==> config.mk <==
export PLATFORM = ihp-sg13g2
export DESIGN_NAME = nihilist_stream_cipher_flat
export DESIGN_NICKNAME = d
export VERILOG_FILES = /design/src/rtl/nihilist_stream_cipher_if.sv /design/src/rtl/nihilist_stream_cipher.sv /design/src/flat_wrapper.sv
export SDC_FILE = /design/constraint.sdc
export NUM_CORES = 1
export LEC_CHECK = 0
export ABC_AREA = 0
export BUFFER_PORTS_ARGS = -buffer_cell sg13g2_buf_2
export CAP_MARGIN = 20
export CORE_MARGIN = 18
export CORE_UTILIZATION = 46
export CTS_BUF_LIST = sg13g2_buf_4
export DETAILED_ROUTE_END_ITERATION = 8
export HOLD_SLACK_MARGIN = 0.02
export PLACE_DENSITY_LB_ADDON = 0.05
export SLEW_MARGIN = 15
export SYNTH_ARGS = -nofsm -noshare
export SYNTH_HDL_FRONTEND = slang
export SYNTH_SLANG_ARGS = --single-unit
==> constraint.sdc <==
create_clock -name clk -period 3.7 [get_ports clk]
set_input_delay 0.555 -clock clk [delete_from_list [all_inputs] [get_ports clk]]
set_output_delay 0.555 -clock clk [all_outputs]
set_load 0.02 [all_outputs]
==> src/rtl/nihilist_stream_cipher_if.sv <==
// nihilist_stream_cipher_if: key-load, input and output handshake bundle. Rev 1.0
`default_nettype none

interface nihilist_stream_cipher_if;
  logic       key_wr;
  logic [7:0] key_data;
  logic       key_clear;
  logic       key_err;
  logic       mode;
  logic       in_valid;
  logic       in_ready;
  logic [7:0] in_data;
  logic       in_last;
  logic       out_valid;
  logic       out_ready;
  logic [7:0] out_data;
  logic       out_last;
  logic       out_err;

  modport master (
    output key_wr, key_data, key_clear, mode, in_valid, in_data, in_last, out_ready,
    input  key_err, in_ready, out_valid, out_data, out_last, out_err
  );

  modport slave (
    input  key_wr, key_data, key_clear, mode, in_valid, in_data, in_last, out_ready,
    output key_err, in_ready, out_valid, out_data, out_last, out_err
  );
endinterface

`default_nettype wire

==> src/rtl/nihilist_stream_cipher.sv <==
// nihilist_stream_cipher: Polybius-square Nihilist stream cipher, one-cycle latency. Rev 1.0
// Optional decrypt path is built only when macro NIHILIST_DECRYPT_EN is defined.
`default_nettype none

module nihilist_stream_cipher #(
  parameter int KEY_MAX_LEN = 8
) (
  input  logic                      clk,
  input  logic                      rst,
  nihilist_stream_cipher_if.slave   bus
);

  localparam int IDX_W = (KEY_MAX_LEN > 1) ? $clog2(KEY_MAX_LEN) : 1;
  localparam int LEN_W = $clog2(KEY_MAX_LEN + 1);

  typedef enum logic [0:0] {
    ST_EMPTY  = 1'b0,
    ST_LOADED = 1'b1
  } key_state_t;

  // Returns row*10+col for characters in the square, 0 for anything else.
  function automatic logic [7:0] char_code(input logic [7:0] ch);
    case (ch)
      "M": char_code = 8'd11;  "I": char_code = 8'd12;  "H": char_code = 8'd13;
      "A": char_code = 8'd14;  "B": char_code = 8'd15;
      "C": char_code = 8'd21;  "D": char_code = 8'd22;  "E": char_code = 8'd23;
      "F": char_code = 8'd24;  "G": char_code = 8'd25;
      "K": char_code = 8'd31;  "L": char_code = 8'd32;  "N": char_code = 8'd33;
      "O": char_code = 8'd34;  "P": char_code = 8'd35;
      "Q": char_code = 8'd41;  "R": char_code = 8'd42;  "S": char_code = 8'd43;
      "T": char_code = 8'd44;  "U": char_code = 8'd45;
      "V": char_code = 8'd51;  "W": char_code = 8'd52;  "X": char_code = 8'd53;
      "Y": char_code = 8'd54;  "Z": char_code = 8'd55;
      default: char_code = 8'd0;
    endcase
  endfunction

  key_state_t       state;
  key_state_t       state_nxt;
  logic [7:0]       key_mem [KEY_MAX_LEN];
  logic [LEN_W-1:0] key_len;
  logic [IDX_W-1:0] idx;
  logic             in_ready;
  logic             accept;
  logic [7:0]       wr_code;
  logic             key_wr_ok;
  logic             key_wr_rej;
  logic             idx_wrap;
  logic [7:0]       key_code;
  logic [7:0]       enc_code;
  logic [7:0]       res_data;
  logic             res_err;

  assign accept     = bus.in_valid && in_ready;
  assign wr_code    = char_code(bus.key_data);
  assign key_wr_ok  = bus.key_wr && !bus.key_clear && !accept && (idx == '0) &&
                      (wr_code != 8'd0) && (key_len != LEN_W'(KEY_MAX_LEN));
  assign key_wr_rej = bus.key_wr && !bus.key_clear && !key_wr_ok;
  assign idx_wrap   = (LEN_W'(idx) == (key_len - LEN_W'(1)));
  assign key_code   = key_mem[idx];
  assign enc_code   = char_code(bus.in_data);
  assign bus.in_ready = in_ready;

  always_comb begin
    state_nxt = state;
    in_ready  = 1'b0;
    if (bus.key_clear) begin
      state_nxt = ST_EMPTY;
    end else if (key_wr_ok) begin
      state_nxt = ST_LOADED;
    end
    if (state == ST_LOADED) begin
      in_ready = !bus.out_valid || bus.out_ready;
    end
  end

`ifdef NIHILIST_DECRYPT_EN
  function automatic logic [7:0] square_char(input logic [3:0] row, input logic [3:0] col);
    case ({row, col})
      8'h11: square_char = "M";  8'h12: square_char = "I";  8'h13: square_char = "H";
      8'h14: square_char = "A";  8'h15: square_char = "B";
      8'h21: square_char = "C";  8'h22: square_char = "D";  8'h23: square_char = "E";
      8'h24: square_char = "F";  8'h25: square_char = "G";
      8'h31: square_char = "K";  8'h32: square_char = "L";  8'h33: square_char = "N";
      8'h34: square_char = "O";  8'h35: square_char = "P";
      8'h41: square_char = "Q";  8'h42: square_char = "R";  8'h43: square_char = "S";
      8'h44: square_char = "T";  8'h45: square_char = "U";
      8'h51: square_char = "V";  8'h52: square_char = "W";  8'h53: square_char = "X";
      8'h54: square_char = "Y";  8'h55: square_char = "Z";
      default: square_char = 8'hFF;
    endcase
  endfunction

  logic [7:0] dec_diff;
  logic [7:0] dec_row;
  logic [7:0] dec_col;
  logic [7:0] dec_char;
  logic       dec_err;

  // Row is range-checked before truncation so that e.g. row 17 cannot alias row 1.
  always_comb begin
    dec_diff = bus.in_data - key_code;
    dec_row  = dec_diff / 8'd10;
    dec_col  = dec_diff % 8'd10;
    dec_char = square_char(dec_row[3:0], dec_col[3:0]);
    dec_err  = (bus.in_data < key_code) || (dec_row > 8'd5) || (dec_char == 8'hFF);
    if (bus.mode) begin
      res_err  = dec_err;
      res_data = dec_err ? 8'hFF : dec_char;
    end else begin
      res_err  = (enc_code == 8'd0);
      res_data = res_err ? 8'hFF : (enc_code + key_code);
    end
  end
`else
  always_comb begin
    res_err  = (enc_code == 8'd0);
    res_data = res_err ? 8'hFF : (enc_code + key_code);
  end
`endif

  always_ff @(posedge clk or posedge rst) begin
    if (rst) begin
      state <= ST_EMPTY;
    end else begin
      state <= state_nxt;
    end
  end

  always_ff @(posedge clk) begin
    if (key_wr_ok) begin
      key_mem[key_len[IDX_W-1:0]] <= wr_code;
    end
  end

  always_ff @(posedge clk or posedge rst) begin
    if (rst) begin
      key_len       <= '0;
      idx           <= '0;
      bus.key_err   <= 1'b0;
      bus.out_valid <= 1'b0;
      bus.out_data  <= 8'd0;
      bus.out_last  <= 1'b0;
      bus.out_err   <= 1'b0;
    end else begin
      bus.key_err <= key_wr_rej;
      if (bus.key_clear) begin
        key_len <= '0;
        idx     <= '0;
      end else begin
        if (key_wr_ok) begin
          key_len <= key_len + LEN_W'(1);
        end
        if (accept) begin
          idx <= (bus.in_last || idx_wrap) ? '0 : idx + IDX_W'(1);
        end
      end
      // Output register is independent of key_clear so pending results survive it.
      if (accept) begin
        bus.out_valid <= 1'b1;
        bus.out_data  <= res_data;
        bus.out_last  <= bus.in_last;
        bus.out_err   <= res_err;
      end else if (bus.out_ready) begin
        bus.out_valid <= 1'b0;
      end
    end
  end

endmodule

`default_nettype wire

==> src/flat_wrapper.sv <==
// flat-port wrapper written by rule: the top's interface ports become plain ports
module nihilist_stream_cipher_flat 
#(
  parameter int KEY_MAX_LEN = 8
)
  (clk, rst, bus_key_wr, bus_key_data, bus_key_clear, bus_mode, bus_in_valid, bus_in_data, bus_in_last, bus_out_ready, bus_key_err, bus_in_ready, bus_out_valid, bus_out_data, bus_out_last, bus_out_err);
  nihilist_stream_cipher_if bus_i ();
  input  logic clk;
  input  logic rst;
  input wire logic [$bits(bus_i.key_wr)-1:0] bus_key_wr;
  input wire logic [$bits(bus_i.key_data)-1:0] bus_key_data;
  input wire logic [$bits(bus_i.key_clear)-1:0] bus_key_clear;
  input wire logic [$bits(bus_i.mode)-1:0] bus_mode;
  input wire logic [$bits(bus_i.in_valid)-1:0] bus_in_valid;
  input wire logic [$bits(bus_i.in_data)-1:0] bus_in_data;
  input wire logic [$bits(bus_i.in_last)-1:0] bus_in_last;
  input wire logic [$bits(bus_i.out_ready)-1:0] bus_out_ready;
  output wire logic [$bits(bus_i.key_err)-1:0] bus_key_err;
  output wire logic [$bits(bus_i.in_ready)-1:0] bus_in_ready;
  output wire logic [$bits(bus_i.out_valid)-1:0] bus_out_valid;
  output wire logic [$bits(bus_i.out_data)-1:0] bus_out_data;
  output wire logic [$bits(bus_i.out_last)-1:0] bus_out_last;
  output wire logic [$bits(bus_i.out_err)-1:0] bus_out_err;
  assign bus_i.key_wr = bus_key_wr;
  assign bus_i.key_data = bus_key_data;
  assign bus_i.key_clear = bus_key_clear;
  assign bus_i.mode = bus_mode;
  assign bus_i.in_valid = bus_in_valid;
  assign bus_i.in_data = bus_in_data;
  assign bus_i.in_last = bus_in_last;
  assign bus_i.out_ready = bus_out_ready;
  assign bus_key_err = bus_i.key_err;
  assign bus_in_ready = bus_i.in_ready;
  assign bus_out_valid = bus_i.out_valid;
  assign bus_out_data = bus_i.out_data;
  assign bus_out_last = bus_i.out_last;
  assign bus_out_err = bus_i.out_err;
  nihilist_stream_cipher #(.KEY_MAX_LEN(KEY_MAX_LEN)) u_core (.clk(clk), .rst(rst), .bus(bus_i));
endmodule
Word level (Yosys, flattened, before mapping):

Memories as Yosys holds them, arrays and structs flattened.
Cells that the tools add are included.

* flip-flop bits (word level): 20
* RAM bits: 48
* bits of input ports: 24
* output and inout port bits: 13
* logic and storage cells: 99
* memories kept: 1

Memories
* u_core.key_mem: depth 8, width 6, read ports 1, clocked after Yosys merged registers in 0, wr ports 1, line nihilist_stream_cipher.sv:40 `logic [7:0] key_mem [KEY_MAX_LEN];`

* add/subtract/negate cells: 4
* equal/unequal tests: 52
* multiplexer cells: 15
* reductions and logical operators: 19

Operator list (number)
* $eq A8 B7 Y1 const B: 50
* $pmux W6 S25: 2
* $mux W3: 3
* $add A6 B8 Y8: 1
* $logic_not A8 Y1: 1
* $mux W4: 2
* $mux W8: 1
* $reduce_bool A8 Y1: 1
* $logic_and A1 B1 Y1: 7
* $mux W1: 7
* $reduce_bool A2 Y1: 3
* $add A4 B1 Y4 const B: 1
* $eq A3 B4 Y1: 1
* $logic_not A1 Y1: 4
* $ne A4 B4 Y1 const B: 1
* $sub A4 B1 Y4 const B: 1
* $add A3 B1 Y3 const B: 1
* $logic_not A3 Y1: 1
* $logic_or A1 B1 Y1: 2

Logic depth before layout (Yosys ltp):

Gate-level depths: netlist of run 1.

* depth after elaboration: 11
* depth in mapped cells: 11
* depth with buffers taken out: 8

Worst setup path before layout of run 1:

Ideal clock, no wire load.

* kind: input to register
* start point: in bus_key_data[1]
* end point: mem u_core.key_mem[0][1] (netlist bit)
* setup time: 0.123 ns
* data arrival time: 1.614 ns
* required time: 3.577 ns
* setup slack: 1.962 ns
* stages on the path: 9
* buffers on the path: 2
* cell sequence: buf_8 nand2_2 nand2b_2 a21o_1 a221oi_1 buf_4 nand2_2 nor3_2 mux2_1

* cells in the longest elaborated chain, start to end: 7
* elaborated cells on any way between the ends: 31
* classes of those cells: eq/ne: 25; mux: 3; reduce/logical: 3

Ends and longest elaborated chain
* from (decl): line flat_wrapper.sv:11 `input wire logic [$bits(bus_i.key_data)-1:0] bus_key_data;`
* $eq A8 B7 Y1: line nihilist_stream_cipher.sv:23 `case (ch)`
* $pmux W6 S25 *: line nihilist_stream_cipher.sv:23
* $reduce_bool A8 Y1: line nihilist_stream_cipher.sv:57 `(wr_code != 8'd0) && (key_len != LEN_W'(KEY_MAX_LEN));`
* $logic_and A1 B1 Y1: line nihilist_stream_cipher.sv:56 `assign key_wr_ok = bus.key_wr && !bus.key_clear && !accept && (idx == '0) &&`
* $logic_and A1 B1 Y1: line nihilist_stream_cipher.sv:57
* $mux W1: line nihilist_stream_cipher.sv:131 `if (key_wr_ok) begin`
* $mux W1 (not written as such): line nihilist_stream_cipher.sv:132 `key_mem[key_len[IDX_W-1:0]] <= wr_code;`
* to (decl): line nihilist_stream_cipher.sv:40

Every way passes the cells marked *; elsewhere a longest branch is shown, timed or not.

Final worst setup path of run 1:

* start point: in bus_key_data[0]
* end point: mem u_core.key_mem[2][3] (netlist bit)

Same word-level chain as after synthesis.

==> flow_metrics.tcl, run 1 <==
set metrics [dict create \
    status "finished with violations" \
    violations "fanout limit" \
    setup_viol 0 \
    cp_max_fo 8 \
    layout_setup_ws_ps 1395 \
    criticalPathCategory "primary input to flop" \
    std_cell_rows 34 \
    clockBufferDepth 2 \
    grt.overflow.total 0 \
    grt_pass1_vias 3386 \
    drv_fanout 1 \
    die_h_um 165.6 \
    required_ps 3860 \
    postCtsHoldBufs 0 \
    area_growth_pct 9.093 \
    final.setup.tns_ps 0 \
    crit_path_frequent_cell "nand2_2" \
    vias 3209 \
    hold_ws_ps 299.0 \
    hold_viol 0 \
    yosysSeqAreaShare_pct 42.51 \
    final_common_cell "dfrbpq_1" \
    start_util_pct 46.53 \
    nWellTaps 0 \
    final.period_utilization_pct 62.30 \
    ant_nets 0 \
    synth_cells 429 \
    pre_cts_ws_ps 1056 \
    core_um2 16590 \
    crit_path_end_kind "flop" \
    p_leak_nw 545.0 \
    max-vdd-ir-drop_v 0.002008 \
    finalClockSkew_ps 7.461 \
    cpMaxStageDelayCell "a221oi_1" \
    grt_max_degree 17 \
    rsz0062_at_grt "false" \
    cts_tree "built" \
    port_buffers 35 \
    via_per_inst 5.987 \
    final_cell_mix "dfrbpq_1 (67), mux2_1 (55), tiehi (48)" \
    nets 549 \
    final.min_clock_period_ps 2305 \
    max_stage_delay_ps 480 \
    root_buffer "buf_4" \
    drive_gt1_share_pct 14.74 \
    yosysWarningCount 1 \
    fillers 954 \
    relSlewSlack_pct 77.69 \
    synthesis.area_um2 7722 \
    grtUsageTotal_pct 7.023 \
    cts_setup_buffers 0 \
    cts-htree-levels 4 \
    io_pins 37 \
    clk_latency_ps 280 \
    die_w_um 165.6 \
    antennaDiodeCount 0 \
    wl_per_cell_um 24.96 \
    yosys_register_bits 67 \
    max_freq_ghz 0.4338 \
    cap_violations 0 \
    clk_pin_slew_worst_paths_ps 40 \
    p_per_area_nw_per_um2 176.1 \
    cts_resized 0 \
    cts_sinks 67 \
    slew_violations 0 \
    worstMarginPinSlew_ps 559.5 \
    gp_congestion 0.4586 \
    fp.dieArea_um2 27410 \
    grt_pass1_wl_mm 21.48 \
    drt-initial-drc-count 127 \
    drt_pass1_iterations 4 \
    crit_path_cell_trace "buf_2, buf_1, inv_4, nand2_2, nor3_1, a21o_1, a221oi_1, nand2_2, nor2b_1, mux2_1" \
    wl_mm 13.38 \
    ys_types 43 \
    avgSynthCellArea_um2 18.00 \
    start_kind "primary input" \
    dp_hpwl_mm 10.16 \
    hold_class "flop to flop" \
    drc_errors 0 \
    antenna_found_initial 0 \
    arrival_ps 2470 \
    cts_made_buffers 17 \
]
final cells by class:
cell class | count | area (µm²) | area share (%)
inverter | 24 | 137.9 | 1.637
timing repair buffer | 63 | 520.7 | 6.181
tie | 48 | 348.4 | 4.135
sequential | 67 | 3282 | 38.96
multi-input combinational | 304 | 3817 | 45.32
clock buffer | 17 | 246.8 | 2.929
clock inverter | 13 | 70.76 | 0.8400
registers in the layout (all words and copies together), names as in the netlist:
| name | count |
|---|---|
| u_core.state | 1 |
| u_core.key_mem | 48 |
| u_core.idx | 3 |
| u_core.bus.out_last | 1 |
| u_core.bus.key_err | 1 |
| u_core.bus.out_data | 8 |
| u_core.key_len | 4 |
| u_core.bus.out_valid | 1 |
cell families after synthesis:
family          count (synthesis)  synth area share [%]
compound gates                 84                 11.27
xor+xnor                       13                 2.444
buf+inv                        57                 7.966
flops                          67                 42.51
mux                            67                 18.61
other cells                     1               0.09399
simple gates                  140                 17.11
metal layers:
metal | wire length (µm) | global-route usage [%] | part of all wire, %
Metal2 | 7269 | 17.45 | 54
Metal3 | 5984 | 11.31 | 45
Metal5 | 0 | 0 | 0
Metal4 | 127 | 0 | 0.95
worst max-delay path, delay by kind of cell:
kind,cells,cell delay [ps]
mux,1,260
compound gates,2,580
buf+inv,3,320
simple gates,4,760
final timing paths:
check | startpoint | endpoint | slack [ps] | cells after the start
setup / recovery | bus_key_data[0] | u_core.key_mem[2][3] | 1390 | 10
max in group asynchronous | rst | u_core.idx[2] | 2840 | 3
hold / removal | u_core.bus.out_data[0] | u_core.bus.out_data[0] | 300 | 2
hold reg to reg | u_core.bus.out_data[0] | u_core.bus.out_data[0] | 300 | 2
setup reg to reg | u_core.bus.out_valid | u_core.key_mem[2][3] | 1650 | 8
min in group asynchronous | rst | u_core.bus.out_valid | 550 | 2
per-stage QoR:
step	instance area [µm²]	cells	utilization (%)	power, mW
floorplan	8063	476	-	1.105
global placement	8107	506	48.85	1.135
detailed placement	8107	506	48.85	1.136
CTS	8424	536	50.77	1.493
global route	8424	536	50.77	1.541
finish	8424	536	50.77	1.483
cells in the mapped netlist (all sizes together):
| master | instances | share of area (%) |
|---|---|---|
| a21o | 9 | 1.5 |
| a21oi | 23 | 2.8 |
| a221oi | 7 | 1.3 |
| a22oi | 17 | 2.4 |
| and2 | 7 | 0.82 |
| and3 | 3 | 0.49 |
| buf | 33 | 6.2 |
| dfrbpq | 67 | 43 |
| inv | 24 | 1.8 |
| mux2 | 56 | 13 |
| mux4 | 11 | 5.4 |
| nand2 | 23 | 2.5 |
| nand2b | 11 | 1.6 |
| nand3 | 11 | 1.3 |
| nand3b | 3 | 0.49 |
| nand4 | 2 | 0.28 |
| nor2 | 41 | 4.0 |
| nor2b | 13 | 1.6 |
| nor3 | 14 | 1.9 |
| nor4 | 6 | 1.3 |
| o21ai | 28 | 3.3 |
| or2 | 3 | 0.38 |
| or3 | 2 | 0.33 |
| or4 | 1 | 0.19 |
| tiehi | 1 | 0.094 |
| xnor2 | 8 | 1.5 |
| xor2 | 5 | 0.94 |
power by group:
part	internal [mW]	total, mW	switching (mW)
sequential	0.992	0.997	0.00510
combinational	0.0521	0.128	0.0754
clock	0.178	0.359	0.181
(Power assumes the default switching activity.)
==> run 2, diff against run 1 <==
clock period = 2.42 ns   (was 3.7 ns; I/O delays follow)
==> flow_metrics.tcl, run 2 (same netlist as run 1, synthesis figures left out) <==
set metrics [dict create \
    final.period_utilization_pct 77.42 \
    hold_class "primary input to flop" \
    nets 555 \
    io_pins 37 \
    cp_max_fo 8 \
    finalClockSkew_ps 5.373 \
    grtUsageTotal_pct 6.971 \
    wl_mm 13.29 \
    final_cell_mix "dfrbpq_1 (67), mux2_1 (55), tiehi (48)" \
    final_common_cell "dfrbpq_1" \
    ff2ff_path_depth 8 \
    required_ps 2570 \
    layout_setup_ws_ps 546.5 \
    multi_input_comb_area_um2 3817 \
    core_um2 16590 \
    nWellTaps 0 \
    violations "fanout limit" \
    hold_ws_ps 239.1 \
    wl_metal3_mm 5.997 \
    hold_depth 3 \
    area_growth_pct 9.680 \
    drv_fanout 1 \
    p_per_area_nw_per_um2 267.9 \
    slew_violations 0 \
    vias 3216 \
    root_buffer "buf_4" \
    wl_per_cell_um 24.53 \
    hp-start "bus_key_wr" \
    p_leak_nw 541.8 \
    relSlewSlack_pct 77.56 \
    place_area_um2 8152 \
    port_buffers 35 \
    fillers 956 \
    clk_pin_slew_worst_paths_ps 50 \
    arrival_ps 2030 \
    criticalPathCategory "flop to flop" \
    cts_setup_buffers 0 \
    dr_wl_metal4_um 256 \
    start_kind "flop" \
    antennaDiodeCount 0 \
    r2r_slack_ps 550 \
    drt_pass1_iterations 4 \
    finalInstanceArea_um2 8470 \
    cts_resized 0 \
    final.setup.tns_ps 0 \
    clockBufferDepth 2 \
    r2r-end "u_core.bus.out_data[5]" \
    clk_latency_ps 280 \
    grt_max_degree 17 \
    metal2_length_mm 7.037 \
    max_freq_ghz 0.5337 \
    hold_viol 0 \
    grt_pass1_vias 3365 \
    grt.overflow.total 0 \
    ant_nets 0 \
    r2r-start "u_core.idx[1]" \
    final.min_clock_period_ps 1874 \
    pre_cts_ws_ps 469.9 \
    via_per_inst 5.934 \
    dp_hpwl_mm 10.18 \
    drc_errors 0 \
    antenna_found_initial 0 \
    rsz0062_at_grt "false" \
    max-vdd-ir-drop_v 0.003306 \
    cts_sinks 67 \
    worstMarginPinSlew_ps 562.7 \
    setup_viol 0 \
    cts-htree-levels 4 \
    status "finished with violations" \
    postCtsHoldBufs 0 \
    cap_violations 0 \
    std_cell_rows 34 \
    crit_path_end_kind "flop" \
    regArea_um2 3282 \
    hold_path_end "u_core.bus.key_err" \
    gp_congestion 0.4679 \
    die_h_um 165.6 \
    largest_reg_flops 48 \
    drive_gt1_share_pct 14.76 \
    cts_tree "built" \
    die_w_um 165.6 \
    drt-initial-drc-count 172 \
    grt_pass1_wl_mm 21.43 \
    start_util_pct 46.53 \
    fp.dieArea_um2 27410 \
    cts_made_buffers 17 \
    startpoint "u_core.idx[1]" \
]
==> run 2: worst max-delay path, cell delays in order (launching register included) <==
cell	delay (ps)
dfrbpq_1	340
buf_2	250
buf_1	190
mux4_1	180
or3_1	180
a221oi_1	210
o21ai_1	170
xnor2_1	140
a22oi_1	80
==> run 2: how the worst max path moves through the flow <==
stage,slack (ps),end,cells after the start
after floorplan,870,u_core.key_mem[0][1],9
after global placement,490,u_core.key_mem[0][1],8
final,550,u_core.bus.out_data[5],8
after CTS,520,u_core.bus.out_data[5],8
after global routing,390,u_core.bus.out_data[5],8
after detailed placement,470,u_core.bus.out_data[5],10
==> run 2: per-stage QoR <==
stage | utilization, % | total power [mW] | instances
final | 51.04 | 2.269 | 542
after global routing | 51.04 | 2.355 | 542
after global placement | 49.13 | 1.735 | 512
after CTS | 51.04 | 2.285 | 542
after floorplan | - | 1.689 | 476
after detailed placement | 49.13 | 1.738 | 512
==> run 2: area by class of cell <==
type / count / share of cell area, %
repair buffers: 69 / 6.684
inverters: 24 / 1.628
clock buffers: 17 / 2.913
clock inverters: 13 / 0.8355
flip-flops and latches: 67 / 38.75
multi-input cells: 304 / 45.07
tie cells: 48 / 4.113
==> run 2: report_power, final <==
part           switching, mW  internal [mW]
clock                  0.278          0.272
combinational          0.115         0.0799
sequential           0.00802           1.52
==> run 2: per-layer routing <==
metal	part of all wire, %	track usage (%)	vias to the layer above
Metal1	-	-	1739
Metal2	53	17.25	1418
Metal3	45	11.29	57
Metal4	1.9	0	2
Metal5	0.015	0	-
==> run 3, diff against run 2 <==
clock period = 1.5 ns   (was 2.42 ns; I/O delays follow)
==> flow_metrics.tcl, run 3 (same netlist as run 1, synthesis figures left out) <==
set metrics [dict create \
    status "finished with violations" \
    violations "fanout limit" \
    nets 635 \
    dp.cells 584 \
    crit_path_end_kind "flop" \
    hold_class "primary input to flop" \
    arrival_ps 1650 \
    grt_pass1_vias 3765 \
    setup_viol 0 \
    drv_fanout 1 \
    antenna_found_initial 0 \
    r2r-start "u_core.idx[1]" \
    required_ps 1660 \
    slew_violations 0 \
    grt_max_degree 17 \
    wl_per_cell_um 22.89 \
    worstMarginPinSlew_ps 507.3 \
    layout_setup_ws_ps 16.59 \
    clk_pin_slew_worst_paths_ps 40 \
    core_um2 16590 \
    ff2ff_path_depth 10 \
    std_cell_rows 34 \
    clk_latency_ps 280 \
    start_kind "flop" \
    antennaDiodeCount 0 \
    r2r-end "u_core.key_mem[3][0]" \
    final_common_cell "buf_1" \
    root_buffer "buf_4" \
    multi_input_comb_area_um2 3834 \
    grtUsageTotal_pct 7.528 \
    max_stage_delay_ps 190 \
    final.setup.tns_ps 0 \
    max_freq_ghz 0.6741 \
    die_w_um 165.6 \
    wl_mm 14.24 \
    grt.overflow.total 0 \
    io_pins 37 \
    criticalPathCategory "flop to flop" \
    drt-initial-drc-count 127 \
    dp_hpwl_mm 10.87 \
    r2r_slack_ps 20 \
    regArea_um2 3282 \
    drive_gt1_share_pct 18.65 \
    cp_num_buf_inv 4 \
    startpoint "u_core.idx[1]" \
    hold_ws_ps 104.9 \
    p_leak_nw 496.7 \
    worst-path-stages 10 \
    rsz0062_at_grt "true" \
    place_area_um2 8941 \
    port_buffers 35 \
    gp_congestion 0.4620 \
    critPathCapture "u_core.key_mem[3][0]" \
    nWellTaps 0 \
    cts_tree "built" \
    cpMaxStageDelayCell "dfrbpq_1" \
    drt_pass1_iterations 4 \
    p_per_area_nw_per_um2 395.4 \
    cts_made_buffers 17 \
    clockBufferDepth 2 \
    final.min_clock_period_ps 1483 \
    final_cell_mix "buf_1 (81), dfrbpq_1 (67), mux2_1 (55)" \
    fin_cells 622 \
    vias 3520 \
    pre_cts_ws_ps -92.94 \
    ant_nets 0 \
    finalClockSkew_ps 8.942 \
    fp.dieArea_um2 27410 \
    start_util_pct 46.53 \
    grt_pass1_wl_mm 23.34 \
    final.period_utilization_pct 98.89 \
    cts_sinks 67 \
    crit_path_cell_trace "buf_8, buf_8, nor4_2, nand3_1, a221oi_1, buf_2, nand2_2, nor3_2, buf_8, mux2_1" \
    cp_top_family "simple AND/OR/NAND/NOR gates" \
    drc_errors 0 \
    hold_viol 0 \
    relSlewSlack_pct 79.77 \
    via_per_inst 5.659 \
    max-vdd-ir-drop_v 0.005621 \
    largest_reg_flops 48 \
    die_h_um 165.6 \
    area_growth_pct 21.29 \
    crit_path_frequent_cell "buf_8" \
    cap_violations 0 \
    cp_max_fo 6 \
    fillers 945 \
    finalInstanceArea_um2 9366 \
    cts-htree-levels 4 \
    postCtsHoldBufs 0 \
]
-- run 3: metrics by stage --
| stage | total power, mW | utilization, % |
|---|---|---|
| after floorplan | 2.725 | - |
| after global placement | 2.834 | 53.88 |
| after detailed placement | 2.839 | 53.88 |
| after CTS | 3.727 | 56.04 |
| after global routing | 3.855 | 56.44 |
| final | 3.703 | 56.44 |
-- run 3: worst min-delay path by stage --
stage	slack, ps	cells past startpoint	start	end
after floorplan	290	2	u_core.state	u_core.state
after global placement	290	2	u_core.bus.out_data[1]	u_core.bus.out_data[1]
after detailed placement	290	2	u_core.bus.out_valid	u_core.bus.out_valid
after CTS	90	3	bus_key_wr	u_core.bus.key_err
after global routing	60	3	bus_key_wr	u_core.bus.key_err
final	100	3	bus_key_wr	u_core.bus.key_err
-- run 3: power by group --
group	total [mW]	switching [mW]	internal, mW
Combinational	0.354	0.197	0.158
Clock	0.891	0.452	0.438
Sequential	2.46	0.0121	2.45
Total	3.70	0.661	3.04
-- run 3: area by class of cell --
type	count	area share, %
Inverter	24	1.472
Tie cell	48	3.719
Clock buffer	17	2.635
Timing Repair Buffer	149	15.44
Sequential cell	67	35.04
Multi-Input combinational cell	304	40.93
Clock inverter	13	0.7555
-- run 3: worst reg2reg max path: stages, from the launching register on --
cell and delay [ps]:
dfrbpq_1 190, buf_8 90, buf_8 80, nor4_2 130, nand3_1 130, a221oi_1 120
buf_2 130, nand2_2 100, nor3_2 140, buf_8 120, mux2_1 160
-- run 3: per-layer routing --
layer / up-vias / wire length [µm] / track usage [%]
Metal2: 1569 / 7802 / 18.92
Metal3: 55 / 6168 / 11.96
Metal1: 1894 / - / -
Metal4: 2 / 262 / 0
Metal5: - / 1 / 0
-- run 3: repair_timing --
item	in CTS	in global routing
setup buffers	4	5
pin swaps	6	6
setup endpoints to repair	9	56
resized for setup	3	6
